===== src/rtl/element_delay_accumulator.sv =====
// element_delay_accumulator
//
// Produces the per-element delays of one array sweep. Element 0 takes
// init_delay; each following element adds an increment term fetched from
// an external term calculator, with the sum clamped to the signed range.
//
// Ports
//   clk          : single clock, rising edge
//   rst          : synchronous, active-low reset
//   start        : begins a sweep (only honoured in IDLE)
//   init_delay   : signed delay of element 0
//   term_in      : signed increment term, qualified by term_ready
//   term_ready   : term calculator result valid (only looked at in WAIT)
//   term_initiate: one-cycle request to the term calculator
//   term_ack     : one-cycle acknowledge of the consumed term
//   delay_out    : current element delay
//   delay_idx    : element index of delay_out
//   delay_valid  : delay_out/delay_idx valid
//   delay_accept : downstream takes delay_out
//   busy         : sweep in progress (any state but IDLE)
//   done         : one-cycle sweep completion
//   sat_flag     : sticky clamp indicator, cleared by start or reset
//   state_dbg    : current FSM state encoding
//
// Handshake: a delay transfers on a rising edge where delay_valid and
// delay_accept are both 1. While delay_valid is 1 and delay_accept is 0,
// delay_out and delay_idx are held stable and delay_valid stays high.
module element_delay_accumulator #(
    parameter int DW_INTEGER   = 18,
    parameter int DW_FRACTION  = 6,
    parameter int NUM_ELEMENTS = 32,
    parameter int IDX_DW       = 5
) (
    input  logic                                  clk,
    input  logic                                  rst,
    input  logic                                  start,
    input  logic [DW_INTEGER+DW_FRACTION:0]       init_delay,
    input  logic [DW_INTEGER+DW_FRACTION:0]       term_in,
    input  logic                                  term_ready,
    output logic                                  term_initiate,
    output logic                                  term_ack,
    output logic [DW_INTEGER+DW_FRACTION:0]       delay_out,
    output logic [IDX_DW-1:0]                     delay_idx,
    output logic                                  delay_valid,
    input  logic                                  delay_accept,
    output logic                                  busy,
    output logic                                  done,
    output logic                                  sat_flag,
    output logic [2:0]                            state_dbg
);

    localparam int W = DW_INTEGER + DW_FRACTION + 1;

    localparam logic [W-1:0]      SAT_MAX  = {1'b0, {(W-1){1'b1}}};
    localparam logic [W-1:0]      SAT_MIN  = {1'b1, {(W-1){1'b0}}};
    localparam logic [IDX_DW-1:0] IDX_ONE  = IDX_DW'(1);
    localparam logic [IDX_DW-1:0] IDX_LAST = IDX_DW'(NUM_ELEMENTS - 1);

    typedef enum logic [2:0] {
        IDLE = 3'd0,
        EMIT = 3'd1,
        REQ  = 3'd2,
        WAIT = 3'd3,
        ACK  = 3'd4,
        DONE = 3'd5
    } state_t;

    state_t            state_q;
    state_t            state_d;
    logic [W-1:0]      acc_q;
    logic [IDX_DW-1:0] idx_q;
    logic              sat_q;

    // One guard bit: overflow shows up as the two top bits of the sum
    // disagreeing; the top bit then tells which rail to clamp to.
    logic [W:0]   sum_full;
    logic         sum_ovf;
    logic [W-1:0] sum_sat;

    always_comb begin
        sum_full = {acc_q[W-1], acc_q} + {term_in[W-1], term_in};
        sum_ovf  = sum_full[W] ^ sum_full[W-1];
        sum_sat  = sum_full[W-1:0];
        if (sum_ovf) begin
            sum_sat = sum_full[W] ? SAT_MIN : SAT_MAX;
        end
    end

    always_ff @(posedge clk) begin
        if (!rst) begin
            state_q <= IDLE;
            acc_q   <= '0;
            idx_q   <= '0;
            sat_q   <= 1'b0;
        end else begin
            state_q <= state_d;
            if (state_q == IDLE && start) begin
                acc_q <= init_delay;
                idx_q <= '0;
                sat_q <= 1'b0;
            end
            if (state_q == WAIT && term_ready) begin
                acc_q <= sum_sat;
                idx_q <= idx_q + IDX_ONE;
                if (sum_ovf) begin
                    sat_q <= 1'b1;
                end
            end
        end
    end

    always_comb begin
        state_d = state_q;
        case (state_q)
            IDLE: if (start) state_d = EMIT;
            EMIT: begin
                if (delay_accept) begin
                    state_d = (idx_q == IDX_LAST) ? DONE : REQ;
                end
            end
            REQ:  state_d = WAIT;
            WAIT: if (term_ready) state_d = ACK;
            ACK:  state_d = EMIT;
            DONE: state_d = IDLE;
            default: state_d = IDLE;
        endcase
    end

    // All outputs are decoded from registered state, so reset (IDLE,
    // cleared accumulator) drives every output to 0 directly.
    always_comb begin
        delay_valid   = (state_q == EMIT);
        term_initiate = (state_q == REQ);
        term_ack      = (state_q == ACK);
        done          = (state_q == DONE);
        busy          = (state_q != IDLE);
        delay_out     = acc_q;
        delay_idx     = idx_q;
        sat_flag      = sat_q;
        state_dbg     = state_q;
    end

endmodule

===== config.mk =====
export PLATFORM = ihp-sg13g2
export DESIGN_NAME = element_delay_accumulator
export DESIGN_NICKNAME = d
export VERILOG_FILES = /design/src/rtl/element_delay_accumulator.sv
export SDC_FILE = /design/constraint.sdc
export NUM_CORES = 1
export LEC_CHECK = 0
export BUFFER_PORTS_ARGS = -buffer_cell sg13g2_buf_4
export CORE_MARGIN = 18
export CORE_UTILIZATION = 47
export DETAILED_ROUTE_END_ITERATION = 8
export PLACE_DENSITY_LB_ADDON = 0.05
export SETUP_SLACK_MARGIN = 0.15
export SLEW_MARGIN = 20
export SYNTH_ARGS = -nofsm -noshare
export SYNTH_HDL_FRONTEND = slang
export SYNTH_SLANG_ARGS = --single-unit

===== constraint.sdc =====
create_clock -name clk -period 2.6 [get_ports clk]
set_clock_uncertainty 0.2 [all_clocks]
set_input_delay 0.26 -clock clk [delete_from_list [all_inputs] [get_ports clk]]
set_output_delay 0.26 -clock clk [all_outputs]
set_load 0.01 [all_outputs]

===== ihp-sg13g2_excerpts/config.mk =====
# Excerpt of ihp-sg13g2/config.mk
# A value set with ?= is a default, which the design's own settings replace.
export DONT_USE_CELLS += \
sg13g2_lgcp_1 \
sg13g2_sighold \
sg13g2_slgcp_1 \
sg13g2_dfrbp_2
export CORE_MARGIN ?= 17.5
export PLACE_DENSITY ?= 0.65
export MIN_ROUTING_LAYER    ?= Metal2
export MAX_ROUTING_LAYER    ?= Metal5

===== ihp-sg13g2_excerpts/tech.lef =====
# Excerpt of ihp-sg13g2/lef/sg13g2_tech.lef
LAYER Metal1
  TYPE ROUTING ;
  DIRECTION HORIZONTAL ;
  PITCH 0.42 ;
  WIDTH 0.16 ;
END Metal1
LAYER Metal2
  TYPE ROUTING ;
  DIRECTION VERTICAL ;
  PITCH 0.48 ;
  WIDTH 0.20 ;
END Metal2
LAYER Metal3
  TYPE ROUTING ;
  DIRECTION HORIZONTAL ;
  PITCH 0.42 ;
  WIDTH 0.20 ;
END Metal3
LAYER Metal4
  TYPE ROUTING ;
  DIRECTION VERTICAL ;
  PITCH 0.48 ;
  WIDTH 0.20 ;
END Metal4
LAYER Metal5
  TYPE ROUTING ;
  DIRECTION HORIZONTAL ;
  PITCH 0.42 ;
  WIDTH 0.20 ;
END Metal5
# Excerpt of ihp-sg13g2/lef/sg13g2_stdcell.lef
SITE CoreSite
  CLASS CORE ;
  SIZE 0.48 BY 3.78 ;
END CoreSite

===== ihp-sg13g2_excerpts/setRC.tcl =====
# Excerpt of ihp-sg13g2/setRC.tcl
# kohm/um and pF/um, for estimates until the routed wires are extracted.
set_layer_rc -layer Metal2 -resistance 2.53519E-03 -capacitance 1.69121E-04
set_layer_rc -layer Metal3 -resistance 1.54329E-03 -capacitance 1.82832E-04
set_layer_rc -layer Metal4 -resistance 6.31424E-04 -capacitance 1.66454E-04
set_layer_rc -layer Metal5 -resistance 6.84051E-04 -capacitance 8.57431E-05
set_wire_rc -signal -resistance 2.07259E-03 -capacitance 1.73072E-04
set_wire_rc -clock -resistance 2.48603E-03 -capacitance 1.44812E-04

===== ihp-sg13g2_excerpts/cells.lib =====
/* Excerpt of the cell library that the flow read, with its values unchanged. Cells: for some kinds
   of gate, the type with the most total area after synthesis of the first run. Some cells of the
   worst setup path after synthesis of the first run are included. Some of that path's arcs have
   their delay table, in full. Where several tables fit an arc's edges, the slowest sets its delay;
   tables that set no delay on this path are left out. The other tables are samples, cut to their
   first index points. Everything else is left out. */
/* ihp-sg13g2/lib/sg13g2_stdcell_typ_1p20V_25C.lib */
library (sg13g2_stdcell_typ_1p20V_25C) {
  delay_model : table_lookup;
  capacitive_load_unit (1,pf);
  leakage_power_unit : "1pW";
  time_unit : "1ns";
  voltage_unit : "1V";
  input_threshold_pct_fall : 50;
  input_threshold_pct_rise : 50;
  nom_temperature : 25;
  nom_voltage : 1.2;
  output_threshold_pct_fall : 50;
  output_threshold_pct_rise : 50;
  slew_lower_threshold_pct_fall : 20;
  slew_lower_threshold_pct_rise : 20;
  slew_upper_threshold_pct_fall : 80;
  slew_upper_threshold_pct_rise : 80;
  operating_conditions (sg13g2_stdcell_typ_1p20V_25C) {
    process : 1;
    temperature : 25;
    voltage : 1.2;
  }
  lu_table_template (TIMING_DELAY_7x7ds1) {
    variable_1 : input_net_transition;
    variable_2 : total_output_net_capacitance;
  }
  power_lut_template (passive_POWER_7x1ds1) {
    variable_1 : input_transition_time;
  }
  cell (sg13g2_a21o_1) {
    area : 12.7008;
    pin (X) {
      direction : "output";
      function : "((A1*A2)+B1)";
      max_capacitance : 0.3;
      timing () {
        related_pin : "A1";
        timing_sense : positive_unate;
        timing_type : combinational;
        when : "!B1";
        cell_rise (TIMING_DELAY_7x7ds1) {
          index_1 ("0.0186, 0.0966, 0.174, 0.3294, 0.6408, 1.263, 2.5074");
          index_2 ("0.001, 0.0234, 0.039, 0.0648, 0.108, 0.18, 0.3");
          values ( \
            "0.0807687, 0.15146, 0.195473, 0.267231, 0.386899, 0.586296, 0.918436", \
            "0.116643, 0.187459, 0.231451, 0.303439, 0.423359, 0.623019, 0.954578", \
            "0.142067, 0.214006, 0.258032, 0.330026, 0.450148, 0.649615, 0.981533", \
            "0.179515, 0.252822, 0.297045, 0.368987, 0.488854, 0.688005, 1.02054", \
            "0.23237, 0.310828, 0.354629, 0.426105, 0.545922, 0.745166, 1.07728", \
            "0.304206, 0.395567, 0.439475, 0.510596, 0.629839, 0.829268, 1.1608", \
            "0.396364, 0.507762, 0.554141, 0.625639, 0.74573, 0.944857, 1.27636" \
          );
        }
      }
    }
    pin (A1) {
      direction : "input";
      capacitance : 0.00271758;
      rise_capacitance : 0.00270998;
      fall_capacitance : 0.00272519;
    }
    pin (A2) {
      direction : "input";
      capacitance : 0.00280734;
      rise_capacitance : 0.00285139;
      fall_capacitance : 0.00276328;
    }
    pin (B1) {
      direction : "input";
      capacitance : 0.00263163;
      rise_capacitance : 0.00269596;
      fall_capacitance : 0.00256731;
    }
  }
  cell (sg13g2_a21oi_2) {
    area : 14.5152;
    cell_leakage_power : 228.946;
    pin (Y) {
      direction : "output";
      function : "!((A1*A2)+B1)";
      max_capacitance : 0.6;
    }
    pin (A1) {
      direction : "input";
      capacitance : 0.00581304;
      rise_capacitance : 0.00575811;
      fall_capacitance : 0.00586796;
    }
    pin (A2) {
      direction : "input";
      capacitance : 0.00608028;
      rise_capacitance : 0.00617136;
      fall_capacitance : 0.0059892;
    }
    pin (B1) {
      direction : "input";
      capacitance : 0.00564011;
      rise_capacitance : 0.00578165;
      fall_capacitance : 0.00549856;
    }
  }
  cell (sg13g2_buf_8) {
    area : 23.5872;
    pin (X) {
      direction : "output";
      function : "A";
      max_capacitance : 2.4;
      timing () {
        related_pin : "A";
        timing_sense : positive_unate;
        timing_type : combinational;
        cell_fall (TIMING_DELAY_7x7ds1) {
          index_1 ("0.0186, 0.0966, 0.174, 0.3294, 0.6408, 1.263, 2.5074");
          index_2 ("0.001, 0.1872, 0.312, 0.5184, 0.864, 1.44, 2.4");
          values ( \
            "0.0630408, 0.128584, 0.164302, 0.222447, 0.319423, 0.480942, 0.749679", \
            "0.100198, 0.166951, 0.202729, 0.260967, 0.357986, 0.519298, 0.787991", \
            "0.124937, 0.193854, 0.229647, 0.287936, 0.384826, 0.546217, 0.814808", \
            "0.160674, 0.234479, 0.270332, 0.328381, 0.425315, 0.58644, 0.855168", \
            "0.209615, 0.292884, 0.329405, 0.386781, 0.483137, 0.643491, 0.912004", \
            "0.270826, 0.368124, 0.405768, 0.465241, 0.5607, 0.720198, 0.98756", \
            "0.347584, 0.465706, 0.509064, 0.569767, 0.666411, 0.82741, 1.09411" \
          );
        }
      }
    }
    pin (A) {
      direction : "input";
      capacitance : 0.00856578;
      rise_capacitance : 0.00870885;
      fall_capacitance : 0.00842272;
    }
  }
  cell (sg13g2_dfrbpq_1) {
    area : 48.9888;
    cell_leakage_power : 510.516;
    pin (Q) {
      direction : "output";
      function : "IQ";
      max_capacitance : 0.3;
    }
    pin (CLK) {
      direction : "input";
      capacitance : 0.00276968;
      rise_capacitance : 0.00296935;
      fall_capacitance : 0.00253673;
      internal_power () {
        rise_power (passive_POWER_7x1ds1) {
          index_1 ("0.0186, 0.0966, 0.174");
          values ( \
            "0.0110468, 0.0106605, 0.0106869" \
          );
        }
      }
    }
    pin (D) {
      direction : "input";
      capacitance : 0.00141962;
      rise_capacitance : 0.00140953;
      fall_capacitance : 0.00142972;
    }
    pin (RESET_B) {
      direction : "input";
      capacitance : 0.00508666;
      rise_capacitance : 0.00509659;
      fall_capacitance : 0.00507838;
    }
    ff (IQ,IQN) {
      clear : "RESET_B'";
      clocked_on : "CLK";
      next_state : "D";
    }
  }
  cell (sg13g2_nand2_1) {
    area : 7.2576;
    cell_leakage_power : 81.2456;
    pin (Y) {
      direction : "output";
      function : "!(A*B)";
      max_capacitance : 0.3;
    }
    pin (A) {
      direction : "input";
      capacitance : 0.00288593;
      rise_capacitance : 0.00292764;
      fall_capacitance : 0.00284422;
    }
    pin (B) {
      direction : "input";
      capacitance : 0.00297812;
      rise_capacitance : 0.00309603;
      fall_capacitance : 0.0028602;
    }
  }
  cell (sg13g2_o21ai_1) {
    area : 9.072;
    cell_leakage_power : 126.64;
    pin (Y) {
      direction : "output";
      function : "!((A1+A2)*B1)";
      max_capacitance : 0.3;
    }
    pin (A1) {
      direction : "input";
      capacitance : 0.00337155;
      rise_capacitance : 0.00346418;
      fall_capacitance : 0.00327892;
    }
    pin (A2) {
      direction : "input";
      capacitance : 0.0033406;
      rise_capacitance : 0.00352754;
      fall_capacitance : 0.00315366;
    }
    pin (B1) {
      direction : "input";
      capacitance : 0.00320963;
      rise_capacitance : 0.00329962;
      fall_capacitance : 0.00311964;
    }
  }
  cell (sg13g2_xnor2_1) {
    area : 14.5152;
    cell_leakage_power : 194.767;
    pin (Y) {
      direction : "output";
      function : "!(A^B)";
      max_capacitance : 0.3;
    }
    pin (A) {
      direction : "input";
      capacitance : 0.00562179;
      rise_capacitance : 0.00565498;
      fall_capacitance : 0.0055886;
    }
    pin (B) {
      direction : "input";
      capacitance : 0.00508831;
      rise_capacitance : 0.00510961;
      fall_capacitance : 0.00506701;
    }
  }
}

; ---- Word level (Yosys, flattened, before mapping)
; Index checks and enable logic that the tools add are counted.
[classes]
add_sub_neg = 2
n_eq_ne = 9
mux = 14
bitwise_logic = 1
n_reduce_logical = 6
[ops]
columns = op, count
row1 = 25-bit 2-to-1 mux, 4
row2 = 25-bit by 25-bit adder with 26-bit output, 1
row3 = 3-bit one-hot mux with 5 select lines, 1
row4 = 3-bit 2-to-1 mux, 4
row5 = 5-bit 2-to-1 mux, 2
row6 = 3-bit by 2-bit == test with 1-bit output (second input constant), 2
row7 = 3-bit == test (second input constant), 2
row8 = 5-bit by 1-bit adder with 5-bit output (second input constant), 1
row9 = 5-bit == test (second input constant), 1
row10 = 2-bit inequality test (second input constant), 2
row11 = 3-bit by 1-bit == test with 1-bit output (second input constant), 1
row12 = 3-bit logical NOT, 1
row13 = 1-bit 2-to-1 mux, 3
row14 = 3-bit AND reduction, 1
row15 = 3-bit nonzero test, 1
row16 = 1-bit logical AND, 2
row17 = 2-bit by 1-bit inequality test with 1-bit output (second input constant), 1
row18 = 2-bit nonzero test, 1
row19 = 1-bit bitwise XOR, 1
[totals]
reg_bits = 34
in_bits = 55
output_inout_bits = 39

; ---- Depth between registers and ports, before layout
; Gate-level depths: netlist of the first run.
[logic_depth]
ltp_word = 5
depth_mapped = 14
depth_no_buf = 10

; ---- Least setup slack after synthesis of the first run
; OpenSTA, ideal clock, no wires.
[synth_timing]
kind = input-to-reg
startpoint = in term_in[2]
endpoint = reg sat_q, in the netlist sat_flag
setup_ps = 117
t_arrival_ps = 1753
required_time_ps = 2283
path_slack_ps = 531
stages = 13
n_path_buf = 3
path_cell_list = buf_1 > nand2_1 > a221oi_1 > or4_2 > nand4_1 > nand3_1 > buf_8 > a21o_2 > o21ai_1 > a21oi_2 > buf_8 > o21ai_1 > a21o_1
[synth_via]
elab_chain_cells = 4
[synth_lines]
columns = item, line
row1 = from (decl), 38  ; input logic [DW_INTEGER+DW_FRACTION:0] term_in,
row2 = 25-bit by 25-bit adder with 26-bit output, 81  ; sum_full = {acc_q[W-1], acc_q} + {term_in[W-1], term_in};
row3 = 1-bit bitwise XOR, 82  ; sum_ovf = sum_full[W] ^ sum_full[W-1];
row4 = 1-bit 2-to-1 mux, 105  ; if (sum_ovf) begin
row5 = 1-bit 2-to-1 mux, 102  ; if (state_q == WAIT && term_ready) begin
row6 = to (signal assigned), 94  ; sat_q <= 1'b0;
row7 = to (signal assigned), 100  ; sat_q <= 1'b0;
row8 = to (signal assigned), 106  ; sat_q <= 1'b1;
row9 = to (decl), 72  ; logic sat_q;
; Every way passes these cells.
; A chain may end at the register's enable or synchronous reset.

; ---- Worst setup path after layout of the first run
[layout_timing]
startpoint = reg acc_q[1], in the netlist delay_out[1]
endpoint = reg acc_q[10], in the netlist delay_out[10]
[layout_via]
elab_chain_cells = 4
[layout_lines]
columns = item, line
row1 = from (decl), 70  ; logic [W-1:0] acc_q;
row2 = from (signal assigned), 98  ; acc_q <= init_delay;
row3 = from (signal assigned), 103  ; acc_q <= sum_sat;
row4 = 25-bit by 25-bit adder with 26-bit output (*), 81
row5 = 25-bit 2-to-1 mux / 1-bit bitwise XOR (equally long branches), "85, 82"
row6 = 25-bit 2-to-1 mux (*), 84  ; if (sum_ovf) begin
row7 = 25-bit 2-to-1 mux (*), 102
; Every way passes the cells marked *; elsewhere a longest branch is shown, timed or not.

; ---- The excerpt's cells in the synthesized netlist of the first run
[synth_cells_by_type]
columns = cell_type, count, area_um2
row1 = dfrbpq_1, 34, 1665.6
row2 = o21ai_1, 72, 653.2
row3 = xnor2_1, 28, 406.4
row4 = nand2_1, 55, 399.2
row5 = a21oi_2, 21, 304.8
row6 = buf_8, 7, 165.1
row7 = a21o_1, 10, 127.0
row8 = other types (31), 280, 2672.2
row9 = all cells, 507, 6393.5

; ---- Slew, load and delay along the worst setup path after synthesis of the first run
; OpenSTA, ideal clock, no wires.
[synth_path_start]
kind = input-to-reg
input_arrival_ns = 0.2600
[synth_path_arcs]
columns = cell_type, pins, edge_in_out, in_slew_ns, load_cap_pF, arc_delay_ns, t_out_ns
row1 = buf_1, A -> X, fall -> fall, 0.0000, 0.0217, 0.0957, 0.3557
row2 = nand2_1, B -> Y, fall -> rise, 0.0748, 0.0029, 0.0516, 0.4072
row3 = a221oi_1, B1 -> Y, rise -> fall, 0.0368, 0.0026, 0.0598, 0.4670
row4 = or4_2, A -> X, fall -> fall, 0.0668, 0.0115, 0.2720, 0.7390
row5 = nand4_1, B -> Y, fall -> rise, 0.0664, 0.0088, 0.0742, 0.8132
row6 = nand3_1, A -> Y, rise -> fall, 0.0628, 0.0084, 0.1057, 0.9189
row7 = buf_8, A -> X, fall -> fall, 0.1010, 0.0176, 0.1076, 1.0264
row8 = a21o_2, A1 -> X, fall -> fall, 0.0251, 0.0093, 0.1326, 1.1590
row9 = o21ai_1, A1 -> Y, fall -> rise, 0.0404, 0.0146, 0.1709, 1.3300
row10 = a21oi_2, A1 -> Y, rise -> fall, 0.1792, 0.0259, 0.1537, 1.4837
row11 = buf_8, A -> X, fall -> fall, 0.1165, 0.0559, 0.1264, 1.6101
row12 = o21ai_1, B1 -> Y, fall -> rise, 0.0393, 0.0027, 0.0388, 1.6490
row13 = a21o_1, A1 -> X, rise -> rise, 0.0654, 0.0014, 0.1036, 1.7525
[synth_capture]
t_arrival_ns = 1.7525
required_time_ns = 2.2833
path_slack_ns = 0.5307

==> reports/results.tsv, run 1 <==
metric	value	unit
clock sinks	34	
Nets	688	
Worst-Margin Slew	0.355	ns
final worst-path cycle share	88.4	%
vias in the first global route	3698	
initial antenna violation count	0	
via count	3832	
CP Class	reg -> reg	
R2R Path Start	delay_out[1]	
die height	153	um
Leakage Power	363	nW
synth cell count leaders	o21ai_1 (72), nand2_1 (55), nor2_1 (38)	
status	finished, final reports clean	
WL Metal3	6460	um
most common cell in the netlist	o21ai_1	
Vias/cell	6.02	
clock buffer depth	2	
R2R cell count	12	
starting density of the core	48.5	%
DRT iter0 DRCs	263	
CP cell instances	a22oi_1 -> a221oi_1 -> or4_2 -> nand4_1 -> nand3_1 -> buf_4 -> a21o_2 -> o21ai_1 -> a21oi_2 -> buf_2 -> a21oi_2 -> o21ai_1	
DP Cell Count	617	
Synth cell types	38	
Period minus WS final	2.30	ns
worst-path maximum fanout	7	
worst reg2reg endpoint	delay_out[10]	
synth top area cells	dfrbpq_1 (26%), o21ai_1 (10%), xnor2_1 (6.4%)	
CORE AREA	13200	um2
Hold Path End	state_dbg[0]	
max incr delay on CP	0.30	ns
area share of the leading cell type in the synthesized netlist	26.1	%
max_cap viols	0	
dpl hpwl	12700	um
DRT antenna net count	0	
die area	23300	um2
max-fanout violation count	0	
htree depth	3	
io pins	94	
post-layout power	1.49	mW
reg2reg setup slack	0.30	ns
Metal2 WL	8550	um
CTS tree	built	
YS warnings	1	
Top FF cell, synth	dfrbpq_1	
Crit-path slowest cell	or4_2	
Worst-Skew Late Latency	0.22	ns
post-synthesis sequential area ratio	26.1	%
largest net degree at the start of global routing	9	
fmax	0.435	GHz
CP endpoint kind	register	
WP data required	2.51	ns
total stage count of the critical path	12	
flops & latches, synth	34	
Hold Path Depth	3	
Detailed Route WL	15500	um
Mapped Cells	507	
CP Launch Type	register	
maximum vdd drop	1.59	mV
Final Core Density	60.3	%
GRT Total Usage	8.90	%
CTS buffer count	9	
Port Buf Inserts	93	
hold_sp	start	
# rows	30	
Metal4 routed WL	477	um
hold crit path type	in -> reg	
clk slew on worst S/H paths	0.04	ns
Worst path top cell family by delay	compound AO/OA/AOI/OAI gates	
antenna fix cells	0	
drt drc	0	
global-route wire length before repair	24100	um
placer congestion estimate	0.517	
max-slew violation count	0	
Synth area leader	dfrbpq_1	
RSZ-0062 raised after global routing	no	
share of cells above drive strength 1	22.0	%
syn avg cell area	12.6	um2
Finished Layout Cells	637	
Synth-to-Final Area Change	24.2	%
WP data arrival	2.20	ns
Max-slew headroom	85.8	%
mapped cell area	6390	um2
grt ovf	0	
drt pass-1 iters	4	
Clk Tree Root Cell	buf_4	
Die Wd	153	um
post-DR wirelength/cell	24.3	um
Final setup viols	0	
PD cells	188	nW/um2
CP bufs+invs	2	
total negative slack	0	ns
num tapcells	0	
final hold viol count	0	
hold buffer count at CTS	0	
==> cell type report <==
class	instances	area, um2
fillers	787	5230
multi-input cells	404	4130
flip-flops and latches	34	1670
repair buffers	127	1610
tie cells	34	247
clock buffers	9	131
inverters	23	125
clock inverters	6	32.7
==> cell usage in the layout (no fill, tap or decap) <==
cell type,synthesis,layout
or4_2,1,1
xnor2_1,28,28
nor2_2,2,2
or2_1,16,16
a21o_2,2,2
buf_2,3,4
xor2_1,15,15
nand3_1,18,18
nor2b_1,2,2
and4_1,1,1
nand2b_1,12,12
tiehi,1,34
a221oi_1,12,12
or2_2,3,3
o21ai_1,72,72
mux2_1,1,1
nor2_1,38,38
nand3b_1,3,3
buf_1,31,29
and2_1,10,10
or4_1,2,2
dfrbpq_1,34,34
nor4_1,6,5
a22oi_1,11,11
nand2_1,55,55
a21oi_2,21,21
nor4_2,0,1
a21oi_1,27,27
or3_1,3,3
and4_2,1,1
or3_2,1,1
nand4_1,13,13
and3_1,8,8
inv_1,23,29
a21o_1,10,10
nor2b_2,1,1
buf_4,4,103
nor3_1,9,9
==> kinds of logic after synthesis <==
family / after synthesis / share of synthesized area [%]
AND/OR/NAND/NOR: 205 / 28.5
AO/OA/AOI/OAI: 155 / 25.8
buffers and inverters: 68 / 9.39
XOR/XNOR: 43 / 9.76
flip-flops: 34 / 26.1
multiplexers: 1 / 0.284
other: 1 / 0.114
==> stage by stage <==
| step | hold WS [ns] | area (um2) | setup slack, ns |
|---|---|---|---|
| final | 0.0518 | 7940 | 0.302 |
| after global routing | 0.0432 | 7940 | 0.162 |
| after CTS | 0.0407 | 7890 | 0.196 |
| after detailed placement | 0.125 | 7720 | 0.110 |
| after global placement | 0.120 | 7720 | 0.254 |
| after floorplan | 0.116 | 6630 | 0.531 |
==> flip-flops by register name, indices dropped and copies added, names as in the netlist <==
register and count:
delay_idx 5, sat_flag 1, state_dbg 3, delay_out 25
==> power breakdown <==
part           total, mW  switching (mW)  internal, mW
combinational      0.427           0.229         0.198
clock              0.277           0.143         0.134
sequential         0.789          0.0365         0.752
==> worst register-to-register path, stage delays in order, from the launching register on <==
cell,delay (ns)
dfrbpq_1,0.23
a22oi_1,0.20
a221oi_1,0.09
or4_2,0.30
nand4_1,0.09
nand3_1,0.09
buf_4,0.11
a21o_2,0.15
o21ai_1,0.20
a21oi_2,0.18
buf_2,0.19
a21oi_2,0.09
o21ai_1,0.07
==> routing by layer <==
| metal | up-vias | track usage [%] | share of wire, % |
|---|---|---|---|
| Metal5 | - | 0 | 0 |
| Metal4 | 0 | 0 | 3.1 |
| Metal3 | 106 | 13.1 | 42 |
| Metal2 | 1723 | 23.8 | 55 |
| Metal1 | 2003 | - | - |
==> how the worst max path moves through the flow <==
stage                            start       endpoint  slack, ns
after floorplan             term_in[2]       sat_flag       0.53
after global placement      term_in[1]   delay_out[3]       0.25
after detailed placement    term_in[1]  delay_out[14]       0.11
after CTS                 delay_out[1]  delay_out[14]       0.20
after global routing      delay_out[1]  delay_out[15]       0.16
final                     delay_out[1]  delay_out[10]       0.30
==> repair_timing <==
item,4_1_cts,5_1_grt
setup buffers,0,5
endpoints found under the setup margin,0,22
resized for setup,0,2
No activity file was read; power rests on OpenSTA's default activity.
==> run 2: changes to the inputs <==
--- a/config.mk
+++ b/config.mk
@@ -7,7 +7,7 @@
 export LEC_CHECK = 0
 export BUFFER_PORTS_ARGS = -buffer_cell sg13g2_buf_4
 export CORE_MARGIN = 18
-export CORE_UTILIZATION = 47
+export CORE_UTILIZATION = 40
 export DETAILED_ROUTE_END_ITERATION = 8
 export PLACE_DENSITY_LB_ADDON = 0.05
 export SETUP_SLACK_MARGIN = 0.15
==> constraint.sdc (replaced) <==
create_clock -name clk -period 2.4 [get_ports clk]
set_clock_uncertainty 0.2 [all_clocks]
set_input_delay 0.24 -clock clk [delete_from_list [all_inputs] [get_ports clk]]
set_output_delay 0.24 -clock clk [all_outputs]
set_load 0.01 [all_outputs]
==> run 2 against run 1 <==
Against the previous run: critical endpoint is now delay_out[0]; sequential cell count stayed put; cell area is 2.3% higher; sequential share of layout area is 0.40 points lower; sequential power is 8.5% higher.
==> reports/results.tsv, run 2 (synthesis gave the netlist of run 1 again) <==
metric	value	unit	change
worst reg2reg endpoint	delay_out[0]		
Hold Path End	state_dbg[0]		
die height	162	um	+6.4%
Nets	698		+1.5%
num tapcells	0		unchanged
Synth-to-Final Area Change	27.0	%	
htree depth	3		unchanged
initial antenna violation count	0		unchanged
clock buffer depth	2		unchanged
antenna fix cells	0		unchanged
dpl hpwl	12900	um	+1.3%
Worst-Skew Late Latency	0.23	ns	about the same
hold crit path type	in -> reg		
Vias/cell	5.79		-3.7%
vias in the first global route	3804		+2.9%
hold_sp	start		
Detailed Route WL	15800	um	+2.0%
max-slew violation count	0		unchanged
Reg area	1670	um2	+0.33%
CORE AREA	15700	um2	+19%
R2R Path Start	delay_out[0]		
max reg flops	25		unchanged
DRT antenna net count	0		unchanged
post-layout power	1.63	mW	+9.4%
post-DR wirelength/cell	24.4	um	+0.39%
PD cells	201	nW/um2	+7.0%
final hold viol count	0		unchanged
grt ovf	0		unchanged
placer congestion estimate	0.508		-1.7%
CTS buffer count	9		unchanged
post-route cell area	8120	um2	+2.3%
worst-path maximum fanout	7		unchanged
hold buffer count at CTS	0		unchanged
CP cell instances	a22oi_1 -> a221oi_1 -> or4_2 -> nand4_1 -> nand3_1 -> buf_4 -> a21o_2 -> o21ai_1 -> a21oi_2 -> buf_8 -> buf_8 -> a21oi_2 -> o21ai_1		
Clk Tree Root Cell	buf_4		
Period minus WS final	2.14	ns	-0.160 ns
Crit-path slowest cell	or4_2		
Max-slew headroom	87.1	%	+1.3 points
GRT Total Usage	8.04	%	-0.86 points
clock sinks	34		unchanged
DRT iter0 DRCs	213		-19%
fmax	0.468	GHz	+7.5%
max-fanout violation count	0		unchanged
CP Launch Type	register		
placed instance area	7840	um2	+1.5%
reg2reg setup slack	0.26	ns	-0.04 ns
most common cell after layout, fill and taps aside	buf_4		
CP Class	reg -> reg		
WP data required	2.30	ns	-0.21 ns
RSZ-0062 raised after global routing	yes		
total negative slack	0	ns	unchanged
starting density of the core	40.8	%	-7.8 points
Worst-Margin Slew	0.322	ns	-0.0327 ns
Leakage Power	509	nW	+40%
CP endpoint kind	register		
clk slew on worst S/H paths	0.04	ns	about the same
max_cap viols	0		unchanged
largest net degree at the start of global routing	9		unchanged
status	finished, final reports clean		
WP data arrival	2.04	ns	-0.16 ns
# fillers	986		+25%
via count	3748		-2.2%
Die Wd	162	um	+6.4%
drt drc	0		unchanged
R2R cell count	13		+1
global-route wire length before repair	24300	um	+0.51%
share of cells above drive strength 1	23.2	%	+1.2 points
Hold Path Depth	3		unchanged
# rows	33		+10%
io pins	94		unchanged
max incr delay on CP	0.28	ns	-0.02 ns
die area	26400	um2	+13%
final worst-path cycle share	89.1	%	+0.71 points
Final setup viols	0		unchanged
maximum vdd drop	2.88	mV	+82%
Port Buf Inserts	93		unchanged
drt pass-1 iters	5		+1
CTS tree	built		
most frequent cells in the layout	buf_4 (108), o21ai_1 (72), nand2_1 (55)		
area of the multi-input gates	4150	um2	+0.57%
[run 2: cell count changes in the layout (fill, tap and decap cells not counted)]
cell,previous run,this run
a21oi_1,27,26
buf_2,4,0
a21oi_2,21,22
buf_1,29,35
buf_4,103,108
dfrbpq_1,34,31
nor3_1,9,8
nor3_2,0,1
dfrbpq_2,0,3
buf_8,0,3
nor4_2,1,2
nor4_1,5,4
[run 2: worst max-delay path, delay by kind of cell (launching register included)]
family / cells / cell delay, ns
flip-flops: 1 / 0.22
buffers and inverters: 3 / 0.30
AO/OA/AOI/OAI: 7 / 0.87
AND/OR/NAND/NOR: 3 / 0.43
[run 2: worst max-delay path by stage]
stage	start	end	cells after the start
6_report	delay_out[0]	delay_out[0]	13
5_1_grt	delay_out[19]	delay_out[0]	13
3_5_place_dp	term_in[1]	delay_out[0]	13
3_3_place_gp	term_in[1]	delay_out[3]	13
2_1_floorplan	term_in[2]	sat_flag	13
4_1_cts	delay_out[1]	delay_out[0]	13
[run 2: area by class of cell]
class / count / area share, %
Multi-Input combinational cell: 404 / 51.2
Inverter: 23 / 1.54
Tie cell: 34 / 3.04
Sequential cell: 34 / 20.6
Clock buffer: 9 / 1.61
Clock inverter: 6 / 0.402
Timing Repair Buffer: 137 / 21.7
[run 2: per-layer routing]
layer	wire length (um)	up-vias	GRT usage, %
Metal1	-	2026	-
Metal2	8720	1652	20.7
Metal3	6700	68	12.4
Metal4	349	2	0
Metal5	18	-	0
[run 2: repair_timing]
action / in CTS / in global routing
setup endpoints to repair: 2 / 18
resized for setup: 0 / 7
pin swaps: 0 / 7
setup buffers: 1 / 8
[run 2: power breakdown]
part	switching (mW)	internal, mW
Clock	0.152	0.145
Combinational	0.253	0.227
Sequential	0.0399	0.816
Total	0.446	1.19
[run 2: through the flow]
step / util (%) / cells / setup slack, ns / hold WS [ns]
detailed placement: 50.0 / 623 / 0.0645 / 0.134
finish: 51.8 / 647 / 0.262 / 0.0369
CTS: 51.1 / 639 / 0.200 / 0.0210
global placement: 50.0 / 623 / 0.131 / 0.124
global route: 51.8 / 647 / 0.142 / 0.0170
floorplan: - / 540 / 0.351 / 0.116
==> run 3: changes to the inputs <==
--- a/config.mk
+++ b/config.mk
@@ -6,7 +6,7 @@
 export NUM_CORES = 1
 export LEC_CHECK = 0
 export BUFFER_PORTS_ARGS = -buffer_cell sg13g2_buf_4
-export CORE_MARGIN = 18
+export CORE_MARGIN = 35
 export CORE_UTILIZATION = 40
 export DETAILED_ROUTE_END_ITERATION = 8
 export PLACE_DENSITY_LB_ADDON = 0.05
==> run 3 against run 2 <==
Against the previous run: sequential share of layout area hardly changed; routed wire length up 9.1%; clock-buffer cell count did not move; cell area shrank 0.31%; register-to-register slack better by 0.02 ns; maximum frequency is 0.76% higher; power down 0.43%; non-clock buffer count increased by 2; worst hold slack got worse by 0.023 ns; via count up 1.7%; critical path type unchanged.
==> reports/results.tsv, run 3 (synthesis gave the netlist of run 1 again) <==
metric	value	unit	change
hold_sp	rst		
placer congestion estimate	0.505		-0.53%
R2R Path Start	delay_out[1]		
Leakage Power	487	nW	-4.5%
Clk Tree Root Cell	buf_4		
Switching Fraction	27.2	%	about the same
Nets	700		+0.29%
maximum vdd drop	4.30	mV	+49%
Period minus WS final	2.12	ns	-0.0160 ns
most frequent cells in the layout	buf_4 (106), o21ai_1 (72), nand2_1 (55)		
grt ovf	0		unchanged
Worst-Skew Late Latency	0.22	ns	about the same
die area	38600	um2	+46%
post-DR wirelength/cell	26.6	um	+8.8%
CP cell instances	a22oi_1 -> a221oi_1 -> or4_2 -> nand4_1 -> nand3_1 -> buf_4 -> a21o_2 -> o21ai_1 -> a21oi_2 -> buf_4 -> buf_4 -> a21oi_2 -> o21ai_1		
num tapcells	0		unchanged
antenna fix cells	0		unchanged
WP data arrival	2.03	ns	about the same
internal power	1.18	mW	-0.40%
# fillers	949		-3.8%
status	finished, final reports clean		
RSZ-0062 raised after global routing	yes		
clock sinks	34		unchanged
via count	3811		+1.7%
die height	196	um	+21%
CTS tree	built		
CP endpoint kind	register		
max-slew violation count	0		unchanged
vias in the first global route	3737		-1.8%
Detailed Route WL	17200	um	+9.1%
share of cells above drive strength 1	22.7	%	-0.53 points
Crit-path slowest cell	or4_2		
Finished Layout Cells	649		+0.31%
R2R cell count	13		unchanged
total negative slack	0	ns	unchanged
WL Metal3	7570	um	+13%
Metal4 routed WL	529	um	+52%
Synth-to-Final Area Change	26.6	%	
Vias/cell	5.87		+1.4%
Top cell by count, worst path	buf_4		
Critical Path Start	delay_out[1]		
max_cap viols	0		unchanged
most common cell after layout, fill and taps aside	buf_4		
clk slew on worst S/H paths	0.04	ns	about the same
clock power share	18.3	%	about the same
fmax	0.471	GHz	+0.76%
htree depth	3		unchanged
largest net degree at the start of global routing	9		unchanged
Die Wd	196	um	+21%
dpl hpwl	14300	um	+11%
Final Core Density	53.0	%	+1.2 points
final worst-path cycle share	88.4	%	-0.67 points
max-fanout violation count	0		unchanged
drt pass-1 iters	4		-1
Seq pwr share	52.6	%	+0.2 points
CORE AREA	15300	um2	-2.7%
Max-slew headroom	87.0	%	-0.17 points
PD cells	201	nW/um2	-0.12%
clock buffer depth	2		unchanged
global-route wire length before repair	25700	um	+6.0%
final hold viol count	0		unchanged
DRT antenna net count	0		unchanged
max incr delay on CP	0.30	ns	+0.02 ns
CP Class	reg -> reg		
DP Cell Count	626		+0.48%
hold crit path type	in -> reg		
hold_ws	0.0137	ns	-0.0233 ns
WP data required	2.30	ns	about the same
Setup crit end	delay_out[9]		
# rows	32		-3.0%
GRT Total Usage	5.76	%	-2.3 points
CP Launch Type	register		
Port Buf Inserts	93		unchanged
initial antenna violation count	0		unchanged
worst-path maximum fanout	7		unchanged
placed instance area	7830	um2	-0.14%
max reg flops	25		unchanged
NetSw	443	uW	-0.50%
Final setup viols	0		unchanged
drt drc	0		unchanged
starting density of the core	41.9	%	+1.1 points
reg2reg setup slack	0.28	ns	+0.02 ns
worst reg2reg endpoint	delay_out[9]		
Metal2 WL	9140	um	+4.7%
CTS buffer count	9		unchanged
post-route cell area	8100	um2	-0.31%
io pins	94		unchanged
DRT iter0 DRCs	246		+15%
Comb power frac	29.2	%	-0.2 points
Worst-Margin Slew	0.327	ns	+0.00431 ns
-- run 3: cell types whose count changed in the layout (fill, tap and decap cells not counted) --
cell           change
buf_4              -2
dfrbpq_2           -2
dfrbpq_1           +2
buf_1              +1
a21oi_1            +1
a21oi_2            -1
buf_8              -2
dlygate4sd3_1      +1
buf_2              +4
-- run 3: worst min path at each step --
stage               endpoint  slack [ns]  cells past startpoint
4_1_cts         state_dbg[0]       0.008                      3
5_1_grt        delay_out[15]        0.02                      3
6_report       delay_out[15]        0.01                      3
2_1_floorplan   state_dbg[1]        0.12                      1
3_3_place_gp    delay_out[7]        0.13                      2
3_5_place_dp    state_dbg[1]        0.13                      1
-- run 3: cell type report --
type / count / area [um2] / share of cell area, %
repair buffers: 139 / 1750 / 21.6
clock inverters: 6 / 32.7 / 0.403
inverters: 23 / 125 / 1.55
multi-input cells: 404 / 4150 / 51.2
clock buffers: 9 / 131 / 1.61
tie cells: 34 / 247 / 3.05
flip-flops and latches: 34 / 1670 / 20.6
-- run 3: repair_timing --
action,CTS,global route
setup buffers,1,6
resized for setup,0,4
endpoints found under the hold margin,0,1
hold buffers,0,1
pin swaps,1,5
setup endpoints to repair,1,24
-- run 3: layer usage --
| layer | up-vias | part of all wire, % | global-route usage (%) |
|---|---|---|---|
| Metal5 | - | 0 | 0 |
| Metal1 | 2027 | - | - |
| Metal3 | 77 | 44 | 9.15 |
| Metal2 | 1707 | 53 | 14.3 |
| Metal4 | 0 | 3.1 | 0.0996 |
-- run 3: worst max-delay path, delay by kind of cell (launching register included) --
family | cells | cell delay [ns]
compound gates | 7 | 0.79
simple gates | 3 | 0.46
buf+inv | 3 | 0.31
flops | 1 | 0.24
-- run 3: power by group through the flow --
stage          Sequential, mW  Combinational, mW  Clock, mW
6_report                0.855              0.474      0.297
5_1_grt                 0.861              0.524      0.335
4_1_cts                 0.855              0.468      0.311
3_5_place_dp            0.865              0.465          0
3_3_place_gp            0.864              0.461          0
2_1_floorplan           0.851              0.306          0
-- run 3: metrics by stage --
stage	power, mW	setup WS, ns
floorplan	1.16	0.351
global placement	1.33	0.153
detailed placement	1.33	0.0896
CTS	1.64	0.187
global route	1.72	0.145
finish	1.63	0.278
